<file path="src/rtl/stepper_cmd_seq.sv">
// stepper_cmd_seq
//   Command sequencer that sits directly in front of the stepper pulse
//   generator. Host commands (moves and homing requests) are queued in a
//   small FIFO and executed one at a time. Homing runs against a debounced
//   limit switch and captures the home offset. Every host position is
//   relative to that home point, and the offset is added before the goal
//   is handed to the stepper.
//
// Ports
//   clk, reset          system clock, asynchronous active-high reset
//   cmd_valid/ready     host command handshake (ready = FIFO not full)
//   cmd_home            1 = homing request, 0 = move
//   cmd_speed, cmd_pos  move speed code and home-relative target
//   limit_sw            raw home switch, asynchronous to clk
//   feedback_position   stepper absolute position (bits [23:0] used)
//   control             {speed, absolute goal} to the stepper
//   homing_enable       stepper homing mode
//   busy                a command is running or waiting in the FIFO
//   done_pulse          one cycle when a move or homing completes
//   bad_cmd             one cycle when a queued command is rejected
//   homed               a valid home offset is held
//   fault               sticky homing timeout
//   rel_position        feedback position relative to home
module stepper_cmd_seq #(
    parameter int          DEPTH           = 4,
    parameter int          DEBOUNCE_CYCLES = 50000,
    parameter logic [31:0] HOME_TIMEOUT    = 32'd400_000_000,
    parameter int          SETTLE_CYCLES   = 16
) (
    input  logic        clk,
    input  logic        reset,
    input  logic        cmd_valid,
    output logic        cmd_ready,
    input  logic        cmd_home,
    input  logic [7:0]  cmd_speed,
    input  logic [23:0] cmd_pos,
    input  logic        limit_sw,
    input  logic [31:0] feedback_position,
    output logic [31:0] control,
    output logic        homing_enable,
    output logic        busy,
    output logic        done_pulse,
    output logic        bad_cmd,
    output logic        homed,
    output logic        fault,
    output logic [23:0] rel_position
);

    localparam int AW = (DEPTH > 1) ? $clog2(DEPTH) : 1;
    localparam int DW = $clog2(DEBOUNCE_CYCLES + 1);
    localparam int SW = $clog2(SETTLE_CYCLES + 1);

    localparam logic [AW:0]   FIFO_FULL   = (AW+1)'(DEPTH);
    localparam logic [AW:0]   CNT_ONE     = (AW+1)'(1);
    localparam logic [DW-1:0] DEB_LAST    = DW'(DEBOUNCE_CYCLES - 1);
    localparam logic [SW-1:0] SETTLE_LAST = SW'(SETTLE_CYCLES - 1);
    localparam logic [31:0]   HOME_LAST   = HOME_TIMEOUT - 32'd1;

    typedef enum logic [1:0] {IDLE, HOMING, MOVE} state_t;

    state_t        state;
    logic [AW-1:0] wr_ptr;
    logic [AW-1:0] rd_ptr;
    logic [AW:0]   count;
    logic          fifo_home  [DEPTH];
    logic [7:0]    fifo_speed [DEPTH];
    logic [23:0]   fifo_pos   [DEPTH];

    logic          full;
    logic          empty;
    logic          push;
    logic          pop;
    logic          head_home;
    logic [7:0]    head_speed;
    logic [23:0]   head_pos;
    logic          speed_ok;

    logic          sync_ff1;
    logic          sync_ff2;
    logic          limit_filt;
    logic [DW-1:0] deb_cnt;

    logic [23:0]   home_offset;
    logic [31:0]   home_cnt;
    logic [SW-1:0] settle_cnt;
    logic [23:0]   fb_pos;
    logic          fb_unused_bits;

    assign fb_pos         = feedback_position[23:0];
    assign fb_unused_bits = ^feedback_position[31:24];

    assign full      = (count == FIFO_FULL);
    assign empty     = (count == '0);
    assign cmd_ready = !full;
    assign push      = cmd_valid && !full;
    // The head is consumed whenever IDLE looks at it, whether it runs or is rejected.
    assign pop       = (state == IDLE) && !empty;
    assign busy      = (state != IDLE) || !empty;

    assign head_home  = fifo_home[rd_ptr];
    assign head_speed = fifo_speed[rd_ptr];
    assign head_pos   = fifo_pos[rd_ptr];

    // Legal speed codes: a contiguous low range plus three spot values.
    assign speed_ok = (head_speed <= 8'd40) || (head_speed == 8'd45) ||
                      (head_speed == 8'd50) || (head_speed == 8'd55);

    // FIFO payload storage; only the pointers need a reset.
    always_ff @(posedge clk) begin
        if (push) begin
            fifo_home[wr_ptr]  <= cmd_home;
            fifo_speed[wr_ptr] <= cmd_speed;
            fifo_pos[wr_ptr]   <= cmd_pos;
        end
    end

    // FIFO pointers and occupancy; pointers wrap naturally as DEPTH is a power of 2.
    always_ff @(posedge clk or posedge reset) begin
        if (reset) begin
            wr_ptr <= '0;
            rd_ptr <= '0;
            count  <= '0;
        end else begin
            if (push) wr_ptr <= wr_ptr + AW'(1);
            if (pop)  rd_ptr <= rd_ptr + AW'(1);
            case ({push, pop})
                2'b10:   count <= count + CNT_ONE;
                2'b01:   count <= count - CNT_ONE;
                default: count <= count;
            endcase
        end
    end

    // Limit switch: two-flop synchroniser, then the filtered value only follows
    // after the synchronised value has disagreed for a full unbroken window.
    always_ff @(posedge clk or posedge reset) begin
        if (reset) begin
            sync_ff1   <= 1'b0;
            sync_ff2   <= 1'b0;
            limit_filt <= 1'b0;
            deb_cnt    <= '0;
        end else begin
            sync_ff1 <= limit_sw;
            sync_ff2 <= sync_ff1;
            if (sync_ff2 != limit_filt) begin
                if (deb_cnt >= DEB_LAST) begin
                    limit_filt <= sync_ff2;
                    deb_cnt    <= '0;
                end else begin
                    deb_cnt <= deb_cnt + DW'(1);
                end
            end else begin
                deb_cnt <= '0;
            end
        end
    end

    // Main sequencer. Control is written only when leaving IDLE, so the
    // stepper sees at most one new word per command.
    always_ff @(posedge clk or posedge reset) begin
        if (reset) begin
            state         <= IDLE;
            control       <= '0;
            homing_enable <= 1'b0;
            done_pulse    <= 1'b0;
            bad_cmd       <= 1'b0;
            homed         <= 1'b0;
            fault         <= 1'b0;
            home_offset   <= '0;
            home_cnt      <= '0;
            settle_cnt    <= '0;
        end else begin
            done_pulse <= 1'b0;
            bad_cmd    <= 1'b0;
            case (state)
                IDLE: begin
                    if (!empty) begin
                        if (head_home) begin
                            // Park the goal on the current position so the
                            // stepper stays put once homing mode drops.
                            state         <= HOMING;
                            homing_enable <= 1'b1;
                            control       <= {control[31:24], fb_pos};
                            home_cnt      <= '0;
                        end else if (!homed || !speed_ok) begin
                            bad_cmd <= 1'b1;
                        end else begin
                            state      <= MOVE;
                            control    <= {head_speed, head_pos + home_offset};
                            settle_cnt <= '0;
                        end
                    end
                end
                HOMING: begin
                    if (limit_filt) begin
                        homing_enable <= 1'b0;
                        home_offset   <= fb_pos;
                        homed         <= 1'b1;
                        fault         <= 1'b0;
                        done_pulse    <= 1'b1;
                        state         <= IDLE;
                    end else if (home_cnt >= HOME_LAST) begin
                        homing_enable <= 1'b0;
                        fault         <= 1'b1;
                        homed         <= 1'b0;
                        state         <= IDLE;
                    end else begin
                        home_cnt <= home_cnt + 32'd1;
                    end
                end
                MOVE: begin
                    if (fb_pos == control[23:0]) begin
                        if (settle_cnt >= SETTLE_LAST) begin
                            done_pulse <= 1'b1;
                            settle_cnt <= '0;
                            state      <= IDLE;
                        end else begin
                            settle_cnt <= settle_cnt + SW'(1);
                        end
                    end else begin
                        settle_cnt <= '0;
                    end
                end
                default: state <= IDLE;
            endcase
        end
    end

    // Home-relative position report, wrapping mod 2^24.
    always_ff @(posedge clk or posedge reset) begin
        if (reset) begin
            rel_position <= '0;
        end else begin
            rel_position <= fb_pos - home_offset;
        end
    end

endmodule
</file>
<file path="config.mk">
export PLATFORM = asap7
export DESIGN_NAME = stepper_cmd_seq
export DESIGN_NICKNAME = d
export VERILOG_FILES = /design/src/rtl/stepper_cmd_seq.sv
export SDC_FILE = /design/constraint.sdc
export NUM_CORES = 1
export LEC_CHECK = 0
export BUFFER_PORTS_ARGS = -buffer_cell BUFx2_ASAP7_75t_R
export CORE_MARGIN = 0.75
export CORE_UTILIZATION = 40
export CORNER = WC
export DETAILED_ROUTE_END_ITERATION = 16
export SYNTH_ARGS = -nofsm -noshare
export SYNTH_HDL_FRONTEND = slang
export SYNTH_SLANG_ARGS = --single-unit
</file>
<file path="constraint.sdc">
# times in ps, capacitances in fF
create_clock -name clk -period 950 [get_ports clk]
set_input_delay 190 -clock clk [delete_from_list [all_inputs] [get_ports clk]]
set_output_delay 190 -clock clk [all_outputs]
set_load 2 [all_outputs]
</file>
<file path="asap7_excerpts/config.mk">
# From asap7/config.mk (excerpt)
# The design's config.mk overrides what is set with ?=.
export DONT_USE_CELLS          = *x1p*_ASAP7* *xp*_ASAP7*
export DONT_USE_CELLS          += SDF* ICG*
export PLACE_DENSITY ?= 0.60
export MIN_ROUTING_LAYER       ?= M2
export MIN_CLK_ROUTING_LAYER   ?= M4
export MAX_ROUTING_LAYER       ?= M7
</file>
<file path="asap7_excerpts/tech.lef">
# From asap7/lef/asap7_tech_1x_201209.lef (excerpt)
LAYER M2
  TYPE ROUTING ;
  DIRECTION HORIZONTAL ;
  WIDTH 0.018 ;
  PITCH 0.045 0.036 ;
END M2
LAYER M3
  TYPE ROUTING ;
  DIRECTION VERTICAL ;
  PITCH 0.036 ;
  WIDTH 0.018 ;
END M3
LAYER M4
  TYPE ROUTING ;
  DIRECTION HORIZONTAL ;
  PITCH 0.048 ;
  WIDTH 0.024 ;
END M4
LAYER M5
  TYPE ROUTING ;
  DIRECTION VERTICAL ;
  PITCH 0.048 ;
  WIDTH 0.024 ;
END M5
LAYER M6
  TYPE ROUTING ;
  DIRECTION HORIZONTAL ;
  PITCH 0.064 ;
  WIDTH 0.032 ;
END M6
LAYER M7
  TYPE ROUTING ;
  DIRECTION VERTICAL ;
  PITCH 0.064 ;
  WIDTH 0.032 ;
  TYPE ROUTING ;
  DIRECTION VERTICAL ;
END M7
# From asap7/lef/asap7sc7p5t_28_R_1x_220121a.lef (excerpt)
SITE asap7sc7p5t
  CLASS CORE ;
  SIZE 0.054 BY 0.270 ;
END asap7sc7p5t
</file>
<file path="asap7_excerpts/setRC.tcl">
# From asap7/setRC.tcl (excerpt)
# kohm/um and fF/um, for estimates until the routed wires are extracted.
set_layer_rc -layer M2 -resistance 4.62311E-02 -capacitance 1.84542E-01
set_layer_rc -layer M3 -resistance 3.63251E-02 -capacitance 1.53955E-01
set_layer_rc -layer M4 -resistance 2.03083E-02 -capacitance 1.89434E-01
set_layer_rc -layer M5 -resistance 1.93005E-02 -capacitance 1.71593E-01
set_layer_rc -layer M6 -resistance 1.18619E-02 -capacitance 1.76146E-01
set_layer_rc -layer M7 -resistance 1.25311E-02 -capacitance 1.47030E-01
set_wire_rc -signal -resistance 3.23151E-02 -capacitance 1.73323E-01
set_wire_rc -clock -resistance 5.13971E-02 -capacitance 1.44549E-01
</file>
<file path="asap7_excerpts/cells.lib">
/* Excerpt of the cell library that the flow read, with its values unchanged. It holds, for a
   selection of cell families, the type with the most total area after synthesis of run 1. It also
   covers part of the worst setup path after layout of run 1. Some of that path's arcs have their
   delay table, with only the index points near the path's slews and loads. Where several tables fit
   an arc's edges, the slowest sets its delay; tables that set no delay on this path are left out.
   All files have the units and conditions of the first. Everything else is left out. */
/* asap7/lib/NLDM/asap7sc7p5t_AO_RVT_SS_nldm_211120.lib.gz */
library (asap7sc7p5t_AO_RVT_SS_nldm_211120) {
  delay_model : table_lookup;
  capacitive_load_unit (1,ff);
  leakage_power_unit : "1pW";
  time_unit : "1ps";
  voltage_unit : "1V";
  input_threshold_pct_fall : 50;
  input_threshold_pct_rise : 50;
  nom_temperature : 100;
  nom_voltage : 0.63;
  output_threshold_pct_fall : 50;
  output_threshold_pct_rise : 50;
  slew_lower_threshold_pct_fall : 10;
  slew_lower_threshold_pct_rise : 10;
  slew_upper_threshold_pct_fall : 90;
  slew_upper_threshold_pct_rise : 90;
  operating_conditions (PVT_0P63V_100C) {
    process : 1;
    temperature : 100;
    voltage : 0.63;
  }
  lu_table_template (delay_template_7x7_x1) {
    variable_1 : input_net_transition;
    variable_2 : total_output_net_capacitance;
  }
  cell (AO21x1_ASAP7_75t_R) {
    area : 0.08748;
    leakage_power () {
      value : 1595.57;
    }
    pin (Y) {
      direction : output;
      function : "(A1 * A2) + (B)";
      timing () {
        related_pin : "A1";
        timing_sense : positive_unate;
        timing_type : combinational;
        cell_fall (delay_template_7x7_x1) {
          index_1 ("5, 10, 20, 40, 80, 160");
          index_2 ("1.44, 2.88, 5.76, 11.52");
          values ( \
            "34.2718, 42.2126, 56.7013, 84.7795", \
            "35.7188, 43.6294, 58.1717, 86.1846", \
            "38.566, 46.5066, 61.0042, 89.1069", \
            "44.5827, 52.5318, 67.0777, 95.1715", \
            "53.6596, 61.813, 76.6121, 104.773", \
            "65.8104, 74.2481, 89.0821, 117.506" \
          );
        }
      }
    }
    pin (A1) {
      direction : input;
      capacitance : 0.514506;
      rise_capacitance : 0.514506;
      fall_capacitance : 0.50706;
    }
    pin (A2) {
      direction : input;
      capacitance : 0.528252;
      rise_capacitance : 0.528014;
      fall_capacitance : 0.528252;
    }
    pin (B) {
      direction : input;
      capacitance : 0.529141;
      rise_capacitance : 0.525341;
      fall_capacitance : 0.529141;
    }
  }
}
/* asap7/lib/NLDM/asap7sc7p5t_INVBUF_RVT_SS_nldm_220122.lib.gz */
library (asap7sc7p5t_INVBUF_RVT_SS_nldm_211120) {
  lu_table_template (delay_template_7x7_x1) {
    variable_1 : input_net_transition;
    variable_2 : total_output_net_capacitance;
  }
  cell (BUFx6f_ASAP7_75t_R) {
    area : 0.1458;
    pin (Y) {
      direction : output;
      function : "A";
      timing () {
        related_pin : "A";
        timing_sense : positive_unate;
        timing_type : combinational;
        cell_rise (delay_template_7x7_x1) {
          index_1 ("40, 80, 160");
          index_2 ("23.04, 46.08, 92.16");
          values ( \
            "55.8653, 80.8319, 130.511", \
            "65.4894, 90.5078, 140.126", \
            "79.146, 104.113, 153.693" \
          );
        }
      }
    }
    pin (A) {
      direction : input;
      capacitance : 1.11924;
      rise_capacitance : 1.11924;
      fall_capacitance : 1.11802;
    }
  }
  cell (INVx1_ASAP7_75t_R) {
    area : 0.04374;
    pin (Y) {
      direction : output;
      function : "!A";
      timing () {
        related_pin : "A";
        timing_sense : negative_unate;
        timing_type : combinational;
        cell_rise (delay_template_7x7_x1) {
          index_1 ("5, 10, 20, 40");
          index_2 ("0.72, 1.44");
          values ( \
            "9.93603, 14.6233", \
            "11.7055, 16.4251", \
            "15.21, 20.0288", \
            "20.1677, 26.8262" \
          );
        }
      }
    }
    pin (A) {
      direction : input;
      capacitance : 0.578766;
      rise_capacitance : 0.578766;
      fall_capacitance : 0.578112;
    }
  }
}
/* asap7/lib/NLDM/asap7sc7p5t_OA_RVT_SS_nldm_211120.lib.gz */
library (asap7sc7p5t_OA_RVT_SS_nldm_211120) {
  lu_table_template (delay_template_7x7_x1) {
    variable_1 : input_net_transition;
    variable_2 : total_output_net_capacitance;
  }
  cell (OA33x2_ASAP7_75t_R) {
    area : 0.1458;
    pin (Y) {
      direction : output;
      function : "(A1 * B1) + (A1 * B2) + (A1 * B3) + (A2 * B1) + (A2 * B2) + (A2 * B3) + (A3 * B1) + (A3 * B2) + (A3 * B3)";
      timing () {
        related_pin : "B2";
        timing_sense : positive_unate;
        timing_type : combinational;
        when : "(A1 * !A2 * !A3 * !B1 * !B3)";
        cell_fall (delay_template_7x7_x1) {
          index_1 ("10, 20");
          index_2 ("1.44, 2.88");
          values ( \
            "58.4188, 65.5559", \
            "60.4561, 67.59" \
          );
        }
      }
    }
    pin (A1) {
      direction : input;
      capacitance : 0.47547;
      rise_capacitance : 0.475469;
      fall_capacitance : 0.47547;
    }
    pin (A2) {
      direction : input;
      capacitance : 0.447283;
      rise_capacitance : 0.447283;
      fall_capacitance : 0.445937;
    }
    pin (A3) {
      direction : input;
      capacitance : 0.509;
      rise_capacitance : 0.509;
      fall_capacitance : 0.501864;
    }
    pin (B1) {
      direction : input;
      capacitance : 0.507334;
      rise_capacitance : 0.502964;
      fall_capacitance : 0.507334;
    }
    pin (B2) {
      direction : input;
      capacitance : 0.487607;
      rise_capacitance : 0.484076;
      fall_capacitance : 0.487607;
    }
    pin (B3) {
      direction : input;
      capacitance : 0.543279;
      rise_capacitance : 0.543279;
      fall_capacitance : 0.542943;
    }
  }
}
/* asap7/lib/NLDM/asap7sc7p5t_SEQ_RVT_SS_nldm_220123.lib */
library (asap7sc7p5t_SEQ_RVT_SS_nldm_220123) {
  lu_table_template (delay_template_7x7) {
    variable_1 : input_net_transition;
    variable_2 : total_output_net_capacitance;
  }
  cell (DFFASRHQNx1_ASAP7_75t_R) {
    area : 0.37908;
    leakage_power () {
      value : 4004.39;
    }
    pin (QN) {
      direction : output;
      function : "IQN";
      timing () {
        related_pin : "CLK";
        timing_sense : non_unate;
        timing_type : rising_edge;
        cell_rise (delay_template_7x7) {
          index_1 ("20, 40");
          index_2 ("2.88, 5.76, 11.52");
          values ( \
            "102.605, 124.919, 163.711", \
            "109.524, 131.846, 170.7" \
          );
        }
      }
    }
    pin (CLK) {
      direction : input;
      capacitance : 0.433982;
      rise_capacitance : 0.433982;
      fall_capacitance : 0.433396;
    }
    pin (D) {
      direction : input;
      capacitance : 0.527811;
      rise_capacitance : 0.527811;
      fall_capacitance : 0.521693;
    }
    pin (RESETN) {
      direction : input;
      capacitance : 0.704025;
      rise_capacitance : 0.704025;
      fall_capacitance : 0.701066;
    }
    pin (SETN) {
      direction : input;
      capacitance : 1.02641;
      rise_capacitance : 1.02641;
      fall_capacitance : 1.0259;
    }
    ff (IQN,IQNN) {
      clear : "!SETN";
      clocked_on : "CLK";
      next_state : "!D";
      preset : "!RESETN";
    }
  }
}
/* asap7/lib/NLDM/asap7sc7p5t_SIMPLE_RVT_SS_nldm_211120.lib.gz */
library (asap7sc7p5t_SIMPLE_RVT_SS_nldm_211120) {
  lu_table_template (delay_template_7x7_x1) {
    variable_1 : input_net_transition;
    variable_2 : total_output_net_capacitance;
  }
  cell (FAx1_ASAP7_75t_R) {
    area : 0.20412;
    pin (CON) {
      direction : output;
      function : "(!A * !B) + (!A * !CI) + (!B * !CI)";
      timing () {
        related_pin : "CI";
        timing_sense : negative_unate;
        timing_type : combinational;
        when : "(A * !B)";
        cell_fall (delay_template_7x7_x1) {
          index_1 ("10, 20, 40, 80");
          index_2 ("1.44, 2.88, 5.76");
          values ( \
            "28.1491, 41.0496, 66.4891", \
            "31.3667, 44.2687, 69.6948", \
            "38.2585, 50.8605, 76.6521", \
            "50.4605, 65.0699, 90.5809" \
          );
        }
      }
    }
    pin (SN) {
      direction : output;
      function : "(A * B * !CI) + (A * !B * CI) + (!A * B * CI) + (!A * !B * !CI)";
    }
    pin (A) {
      direction : input;
      capacitance : 1.68142;
      rise_capacitance : 1.68142;
      fall_capacitance : 1.67812;
    }
    pin (B) {
      direction : input;
      capacitance : 1.83977;
      rise_capacitance : 1.83875;
      fall_capacitance : 1.83977;
    }
    pin (CI) {
      direction : input;
      capacitance : 1.3961;
      rise_capacitance : 1.3915;
      fall_capacitance : 1.3961;
    }
  }
  cell (NAND2x1_ASAP7_75t_R) {
    area : 0.08748;
    pin (Y) {
      direction : output;
      function : "(!A) + (!B)";
      timing () {
        related_pin : "A";
        timing_sense : negative_unate;
        timing_type : combinational;
        cell_fall (delay_template_7x7_x1) {
          index_1 ("80, 160, 320");
          index_2 ("0.72, 1.44");
          values ( \
            "23.3257, 28.7459", \
            "28.8695, 36.6375", \
            "33.6787, 45.0014" \
          );
        }
      }
    }
    pin (A) {
      direction : input;
      capacitance : 0.924899;
      rise_capacitance : 0.924899;
      fall_capacitance : 0.89242;
    }
    pin (B) {
      direction : input;
      capacitance : 0.924444;
      rise_capacitance : 0.924352;
      fall_capacitance : 0.924444;
    }
  }
  cell (NOR2x1_ASAP7_75t_R) {
    area : 0.08748;
    leakage_power () {
      value : 1352.53;
    }
    pin (Y) {
      direction : output;
      function : "(!A * !B)";
    }
    pin (A) {
      direction : input;
      capacitance : 0.940205;
      rise_capacitance : 0.913092;
      fall_capacitance : 0.940205;
    }
    pin (B) {
      direction : input;
      capacitance : 0.955654;
      rise_capacitance : 0.955654;
      fall_capacitance : 0.953931;
    }
  }
}
</file>
# The excerpt's cells in the synthesized netlist of run 1
# lib_cell count total_area_um2
set synth_cell_usage {}
lappend synth_cell_usage {DFFASRHQNx1 149 56.483}
lappend synth_cell_usage {AO21x1 217 18.983}
lappend synth_cell_usage {NOR2x1 162 14.172}
lappend synth_cell_usage {NAND2x1 97 8.486}
lappend synth_cell_usage {INVx1 165 7.217}
lappend synth_cell_usage {FAx1 2 0.408}
lappend synth_cell_usage {BUFx6f 1 0.146}
lappend synth_cell_usage {OA33x2 1 0.146}
lappend synth_cell_usage {{types not in the excerpt (41)} 903 125.228}
lappend synth_cell_usage {{all cells} 1697 231.268}

# Cell delays on the worst setup path of the routed design of run 1
# With extracted wires. A load is pins plus wire; the timer also models wire resistance, so a delay can differ from the table's value at that load.
dict set report layout_launch {
  kind {register -> register}
  launch_clk_at_ps 123.9
}
# lib_cell arc edges wire_delay_in_ps input_slew_ps load_cap_fF cell_delay_ps
set layout_arcs {}
lappend layout_arcs {DFFASRHQNx1 {CLK -> QN} {rise -> rise} 0.0 22.7 5.71 124.7}
lappend layout_arcs {BUFx6f {A -> Y} {rise -> rise} 1.9 102.7 31.52 65.6}
lappend layout_arcs {NAND2x1 {A -> Y} {rise -> fall} 26.2 120.2 0.41 23.3}
lappend layout_arcs {OA211x2 {B -> Y} {fall -> fall} 0.0 22.3 1.90 60.2}
lappend layout_arcs {OA21x2 {A2 -> Y} {fall -> fall} 0.4 27.1 1.23 41.6}
lappend layout_arcs {INVx1 {A -> Y} {fall -> rise} 0.0 16.5 1.44 18.7}
lappend layout_arcs {FAx1 {CI -> CON} {rise -> fall} 0.1 25.6 2.34 41.3}
lappend layout_arcs {OA31x2 {A1 -> Y} {fall -> fall} 0.2 66.2 0.57 44.1}
lappend layout_arcs {OA33x2 {B2 -> Y} {fall -> fall} 0.0 16.7 2.10 63.0}
lappend layout_arcs {AO31x2 {A3 -> Y} {fall -> fall} 0.2 30.4 3.12 41.5}
lappend layout_arcs {AO31x2 {A1 -> Y} {fall -> fall} 0.4 23.1 2.27 34.1}
lappend layout_arcs {AO21x1 {A1 -> Y} {fall -> fall} 0.2 18.6 4.52 53.9}
lappend layout_arcs {AO21x1 {A1 -> Y} {fall -> fall} 0.7 54.6 2.58 54.2}
lappend layout_arcs {XOR2x2 {B -> Y} {fall -> rise} 0.1 34.6 0.64 54.8}
lappend layout_arcs {OA21x2 {A2 -> Y} {rise -> rise} 0.1 14.6 0.62 29.3}
dict set report layout_capture {
  arrival_time_ps 904.9
  t_required_ps 1038.2
  setup_slack_ps 133.2
}

==> metrics.txt, run 1 <==
clk sinks=281; Max Root-Sink Buffers=3; root buffer cell=BUFx8; ys async rst share=53.0%; H-tree Lvls=1; via count of the first global-routing pass=13609; synthesis-stage register bit count=approximately 280; total power=roughly 1.4 mW; DPL Wire Length=3400 um; drt initial violations=235; unrepaired setup endpoints after global routing=no; min cycle time layout=around 800 ps; Final Util=44.4%; main flop type after synthesis=DFFASRHQNx1; CTS tree=built; Worst setup EP type=flip-flop; Reg clk slew, reported paths=23 ps; Antenna Violating Nets Remaining=0; worst vdd rail ir drop=2.13 mV; Final GP Congestion=approximately 0.55; Crit Path Category=flip-flop to flip-flop; 1st-pass router iterations=4; # placed instances=2072; setup slack after layout=~130 ps; Distinct cells, synth=49; All-Layer GR Usage=8.63%; CP Data Required Time=1038 ps; DIE HEIGHT=25.5 um; num rows=between 80 and 90; hold_buf cts=0; Max Slew Vio Count=0; Layout fillers=2892; Vias=15196; total die area=653 um2; antenna cells=0; Logic pwr share=50.0%; outcome=finished clean; # DRC=0; Worst-Margin Slew=252 ps; crit start category=flip-flop; CP Cell Sequence=BUFx6f, NAND2x1, OA211x2, OA21x2, INVx1, FAx1, OA31x2, OA33x2, AO31x2, AO31x2, AO21x1, AO21x1, XOR2x2, OA21x2; starting density of the core=40.5%; count of final setup violators=0; Core Box Area=about 570 um2; final net count=1987; fin cells=between 2000 and 2500; Period Utilization, post-route=86.0%; drt wl/cell=2.24 um; sequential area share after synthesis=41.1%; TritonCTS Buffers=18; Fin Clk Skew=11.3 ps; Hold Path Class=input port to flip-flop; Leak Pwr=~2700 nW; Mapped Avg Cell Area=0.136 um2; P per Cell Area=5360 nW/um2; global-route wire length before repair=~7200 um; critical path arrival=about 900 ps; area grow syn2layout=9.70%; vias per cell=7.23; Post-Syn Area=231 um2; worst stage delay on the critical path=125 ps; largest net degree at the start of global routing=68; post-cts resize count=0; clock power share=around 15%; routed wire length=4700 um; share of cells above drive strength 1=between 30% and 40%; Clock Latency Late Sink=125 ps; num ports=132; Switching Power=0.509 mW; post-route setup TNS=0 ps; Syn. warnings=1; flop-to-flop setup slack=133 ps; post-route cell area=between 200 and 300 um2; P_int=0.847 mW; Net Sw Frac=37.4%; FMAX=1.22 GHz; final hold vios=0; Worst Hold Slack=67.0 ps; die width=25.5 um; Post-DP Area=247 um2; Rel. slew slack=21.4%; Flop pwr share=34.7%; GR Overflow Total=0; max_cap viols=0; pre-CTS setup slack=between 100 and 150 ps; Syn Inst Count=1697; input/output buffers=123; postcts setup bufs=0; worst-path fanout max=42; critical path's slowest cell=DFFASRHQNx1
==> layout by cell type, fill, tap and decap left out, types with 48 or more instances in the layout <==
master	netlist	layout
TIEHIx1	1	149
XOR2x2	66	66
BUFx2	92	143
OR2x2	64	64
DFFASRHQNx1	149	149
OA21x2	92	92
NOR2x1	162	162
XNOR2x2	48	48
INVx1	165	162
AO21x1	217	217
NAND2x1	97	97
OA211x2	69	69
DFFHQNx1	132	132
AND2x2	51	51
==> power groups by stage <==
stage | logic [mW] | registers (mW) | clock network [mW]
floorplan | 0.606 | 0.469 | 0
global placement | 0.676 | 0.477 | 0
detailed placement | 0.682 | 0.478 | 0
CTS | 0.683 | 0.472 | 0.212
global route | 0.719 | 0.477 | 0.221
finish | 0.680 | 0.471 | 0.208
==> logic make-up after synthesis <==
family,after synthesis,synth area share [%]
DFF,281,41.1
and+or+nand+nor,500,19.4
AOI/OAI and AO/OA,509,23.6
xor gates and xnor gates,115,7.98
buffers and inverters,261,6.20
adders and majority gates,30,1.77
other,1,0.0189
==> synth_stat cells (2+ instances only) <==
cell type | n | share of area [%]
XOR2x2 | 66 | 4.6
AO22x1 | 11 | 0.62
OR3x1 | 47 | 1.8
AND3x1 | 42 | 1.6
INVx1 | 165 | 3.1
AO31x2 | 6 | 0.61
AO32x1 | 10 | 0.50
OA31x2 | 2 | 0.19
NOR3x1 | 2 | 0.14
OR4x2 | 4 | 0.20
OAI21x1 | 47 | 2.4
NAND2x1 | 97 | 3.7
AND2x2 | 51 | 1.9
OR3x2 | 2 | 0.088
MAJx2 | 28 | 1.6
OA21x2 | 92 | 4.1
OA22x2 | 4 | 0.25
BUFx2 | 92 | 2.9
NAND3x1 | 2 | 0.14
NOR2x1 | 162 | 6.1
AOI21x1 | 26 | 1.3
AO211x2 | 9 | 0.91
AOI22x1 | 2 | 0.13
OR4x1 | 7 | 0.31
AND4x1 | 11 | 0.49
AND5x1 | 5 | 0.25
DFFASRHQNx1 | 149 | 24
OR2x2 | 64 | 2.4
AOI211x1 | 4 | 0.30
AO221x1 | 6 | 0.38
AO21x1 | 217 | 8.2
XNOR2x2 | 48 | 3.3
DFFHQNx1 | 132 | 17
FAx1 | 2 | 0.18
OA211x2 | 69 | 3.5
==> worst paths after layout <==
check	start	to	depth (start not counted)
worst max-delay path	rd_ptr[0]	control[16]	14
worst min register to register	sync_ff1	sync_ff2	1
max in group asynchronous	reset	home_offset[2]	3
min in group asynchronous	reset	home_cnt[22]	2
worst min-delay path	limit_sw	sync_ff1	1
worst max register to register	rd_ptr[0]	control[16]	14
==> flip-flops by register name (all words and copies together) (netlist names), 2 cells and up <==
| register | count |
|---|---|
| control | 32 |
| count | 3 |
| deb_cnt | 16 |
| fifo_home | 4 |
| fifo_pos | 96 |
| fifo_speed | 32 |
| home_cnt | 32 |
| home_offset | 24 |
| rd_ptr | 2 |
| rel_position | 24 |
| settle_cnt | 4 |
| state | 2 |
| wr_ptr | 2 |
==> area by class of cell <==
cell class / instances / area [um2] / area share [%]
tie cells: 149 / 6.52 / 2.57
repair buffers: 146 / 11.0 / 4.33
inverters: 166 / 7.35 / 2.90
clock buffers: 27 / 6.49 / 2.56
clock inverters: 4 / 0.335 / 0.132
well taps: 176 / 5.13 / 2.02
flip-flops and latches: 281 / 95.0 / 37.4
multi-input cells: 1154 / 122 / 48.1
==> critical path, delay by kind of cell (launching register included) <==
kind | cells | cell delay (ps)
compound gates | 9 | 422
xor+xnor | 1 | 55
fa+ha+maj | 1 | 41
buf+inv | 2 | 84
flops | 1 | 125
simple gates | 1 | 23
==> metal layers <==
layer	share of wire [%]	up-vias	track usage [%]	wire length, um
M7	0	-	0	0
M6	0	0	0	0
M5	3.1	0	1.77	147
M4	6.5	104	1.86	306
M3	46	542	16.6	2190
M2	44	8584	22.1	2060
M1	-	5966	-	-
No activity file was read; power rests on OpenSTA's default activity.
==> inputs of run 2 (changes only) <==
Settings changed: RECOVER_POWER set to 25.
==> run 2 against run 1 <==
Effect of this change:
- the run now ends with slew limit unresolved
- critical path depth stayed put
- worst setup slack stayed put
- via count barely moved
- total power barely moved
- global-route usage did not move
- clock-buffer cell count unchanged
- hold slack is the same
- combinational power about the same
- cell count did not move
- die area did not move
- critical path type unchanged
- largest power group unchanged
==> metrics.txt, run 2 (synthesis gave the netlist of run 1 again) <==
antenna cells=0 (unchanged); Leak Pwr=2710 nW (about the same); Vias=15198 (+0.013%); Routed M3 length=2190 um (unchanged); unrepaired setup endpoints after global routing=no; Rel. slew slack=-109% (-130 points); critical path arrival=905 ps (about the same); critical path's slowest cell=DFFASRHQNx1; global-route wire length before repair=7240 um (unchanged); via count of the first global-routing pass=13609 (unchanged); CP Cell Sequence=BUFx6f, NAND2x1, OA211x2, OA21x2, INVx1, FAx1, OA31x2, OA33x2, AO31x2, AO31x2, AO21x1, AO21x1, XOR2x2, OA21x2; CTS tree=built; H-tree Lvls=1 (unchanged); num ports=132 (unchanged); total die area=653 um2 (unchanged); Reg clk slew, reported paths=23 ps (about the same); die width=25.5 um (unchanged); Core Box Area=571 um2 (unchanged); Hold Path Class=input port to flip-flop; drt wl/cell=2.24 um (unchanged); All-Layer GR Usage=8.63% (unchanged); clk sinks=281 (unchanged); share of cells above drive strength 1=32.7% (-0.052 points); postcts setup bufs=0 (unchanged); num rows=88 (unchanged); min cycle time layout=817 ps (unchanged); Crit Path Category=flip-flop to flip-flop; max_cap viols=0 (unchanged); CP Data Required Time=1038 ps (about the same); Final GP Congestion=0.549 (unchanged); Max Slew Vio Count=120 (+120); Clock Latency Late Sink=125 ps (about the same); worst stage delay on the critical path=125 ps (about the same); routed wire length=4700 um (unchanged); worst-path fanout max=42 (unchanged); drt initial violations=235 (unchanged); leading cell types in the layout, fill and taps excluded=217 x AO21x1, 163 x INVx1, 162 x NOR2x1, 149 x DFFASRHQNx1, 149 x TIEHIx1; Max Used Layer=M5; GR Overflow Total=0 (unchanged); vias per cell=7.23 (about the same); Antenna Violating Nets Remaining=0 (unchanged); Fin Clk Skew=11.3 ps (-0.000100 ps); M4 WL=306 um (unchanged); M2 WL=2060 um (about the same); Period Utilization, post-route=86.0% (unchanged); max FFs per register=96 (unchanged); count of final setup violators=0 (unchanged); input/output buffers=123 (unchanged); 1st-pass router iterations=4 (unchanged); leading cell type in the layout, fill and taps excluded=AO21x1; TritonCTS Buffers=18 (unchanged); DPL Wire Length=3400 um (unchanged); most flop-heavy register=fifo_pos; worst vdd rail ir drop=2.13 mV (about the same); final net count=1987 (unchanged); Worst Hold Slack=67.0 ps (unchanged); crit start category=flip-flop; hold_buf cts=0 (unchanged); # DRC=0 (unchanged); root buffer cell=BUFx8; Max Root-Sink Buffers=3 (unchanged); P per Cell Area=5360 nW/um2 (about the same); Worst setup EP type=flip-flop; largest net degree at the start of global routing=68 (unchanged); area grow syn2layout=9.66% (about the same); final hold vios=0 (unchanged); FMAX=1.22 GHz (unchanged); post-cts resize count=0 (unchanged); Worst-Margin Slew=670 ps (+419 ps); outcome=finished, violations left; violated checks=slew limit; starting density of the core=40.5% (unchanged); DIE HEIGHT=25.5 um (unchanged); post-route setup TNS=0 ps (unchanged)
==> run 2: worst max-delay path: cells and delay by family (launching register included) <==
kind	cells	cell delay, ps
AOI/OAI and AO/OA	9	422
xor gates and xnor gates	1	55
adders and majority gates	1	41
buffers and inverters	2	84
DFF	1	125
and+or+nand+nor	1	23
==> run 2: per-layer routing <==
| metal | vias to the layer above | GRT usage (%) |
|---|---|---|
| M7 | - | 0 |
| M6 | 0 | 0 |
| M5 | 0 | 1.77 |
| M4 | 104 | 1.86 |
| M3 | 542 | 16.6 |
| M2 | 8586 | 22.1 |
| M1 | 5966 | - |
==> run 2: path summary, 6_finish.rpt <==
kind	slack (ps)	cells after the start	from	end
worst min register to register	74	1	sync_ff1	sync_ff2
min in group asynchronous	253	2	reset	home_cnt[22]
max in group asynchronous	254	3	reset	home_offset[2]
worst min-delay path	67	1	limit_sw	sync_ff1
worst max-delay path	133	14	rd_ptr[0]	control[16]
worst max register to register	133	14	rd_ptr[0]	control[16]
==> run 2: metrics by stage <==
stage | util, % | total power [mW] | cells | instance area (um2) | setup slack, ps
final | 44.4 | 1.36 | 2103 | 254 | 133
after floorplan | - | 1.08 | 1845 | 238 | 47.8
after CTS | 44.4 | 1.37 | 2103 | 254 | 141
after global placement | 43.2 | 1.15 | 2072 | 247 | 154
after global routing | 44.4 | 1.42 | 2103 | 254 | 114
after detailed placement | 43.2 | 1.16 | 2072 | 247 | 148
==> run 2: power by group <==
group,switching (mW),total [mW],internal (mW)
clock,0.0966,0.208,0.111
combinational,0.341,0.680,0.337
sequential,0.0712,0.471,0.399
==> run 2: layout make-up <==
class | count | area [um2]
fillers | 2890 | 317
multi-input cells | 1154 | 122
flip-flops and latches | 281 | 95.0
repair buffers | 146 | 10.9
inverters | 166 | 7.30
tie cells | 149 | 6.52
clock buffers | 27 | 6.49
well taps | 176 | 5.13
clock inverters | 4 | 0.335
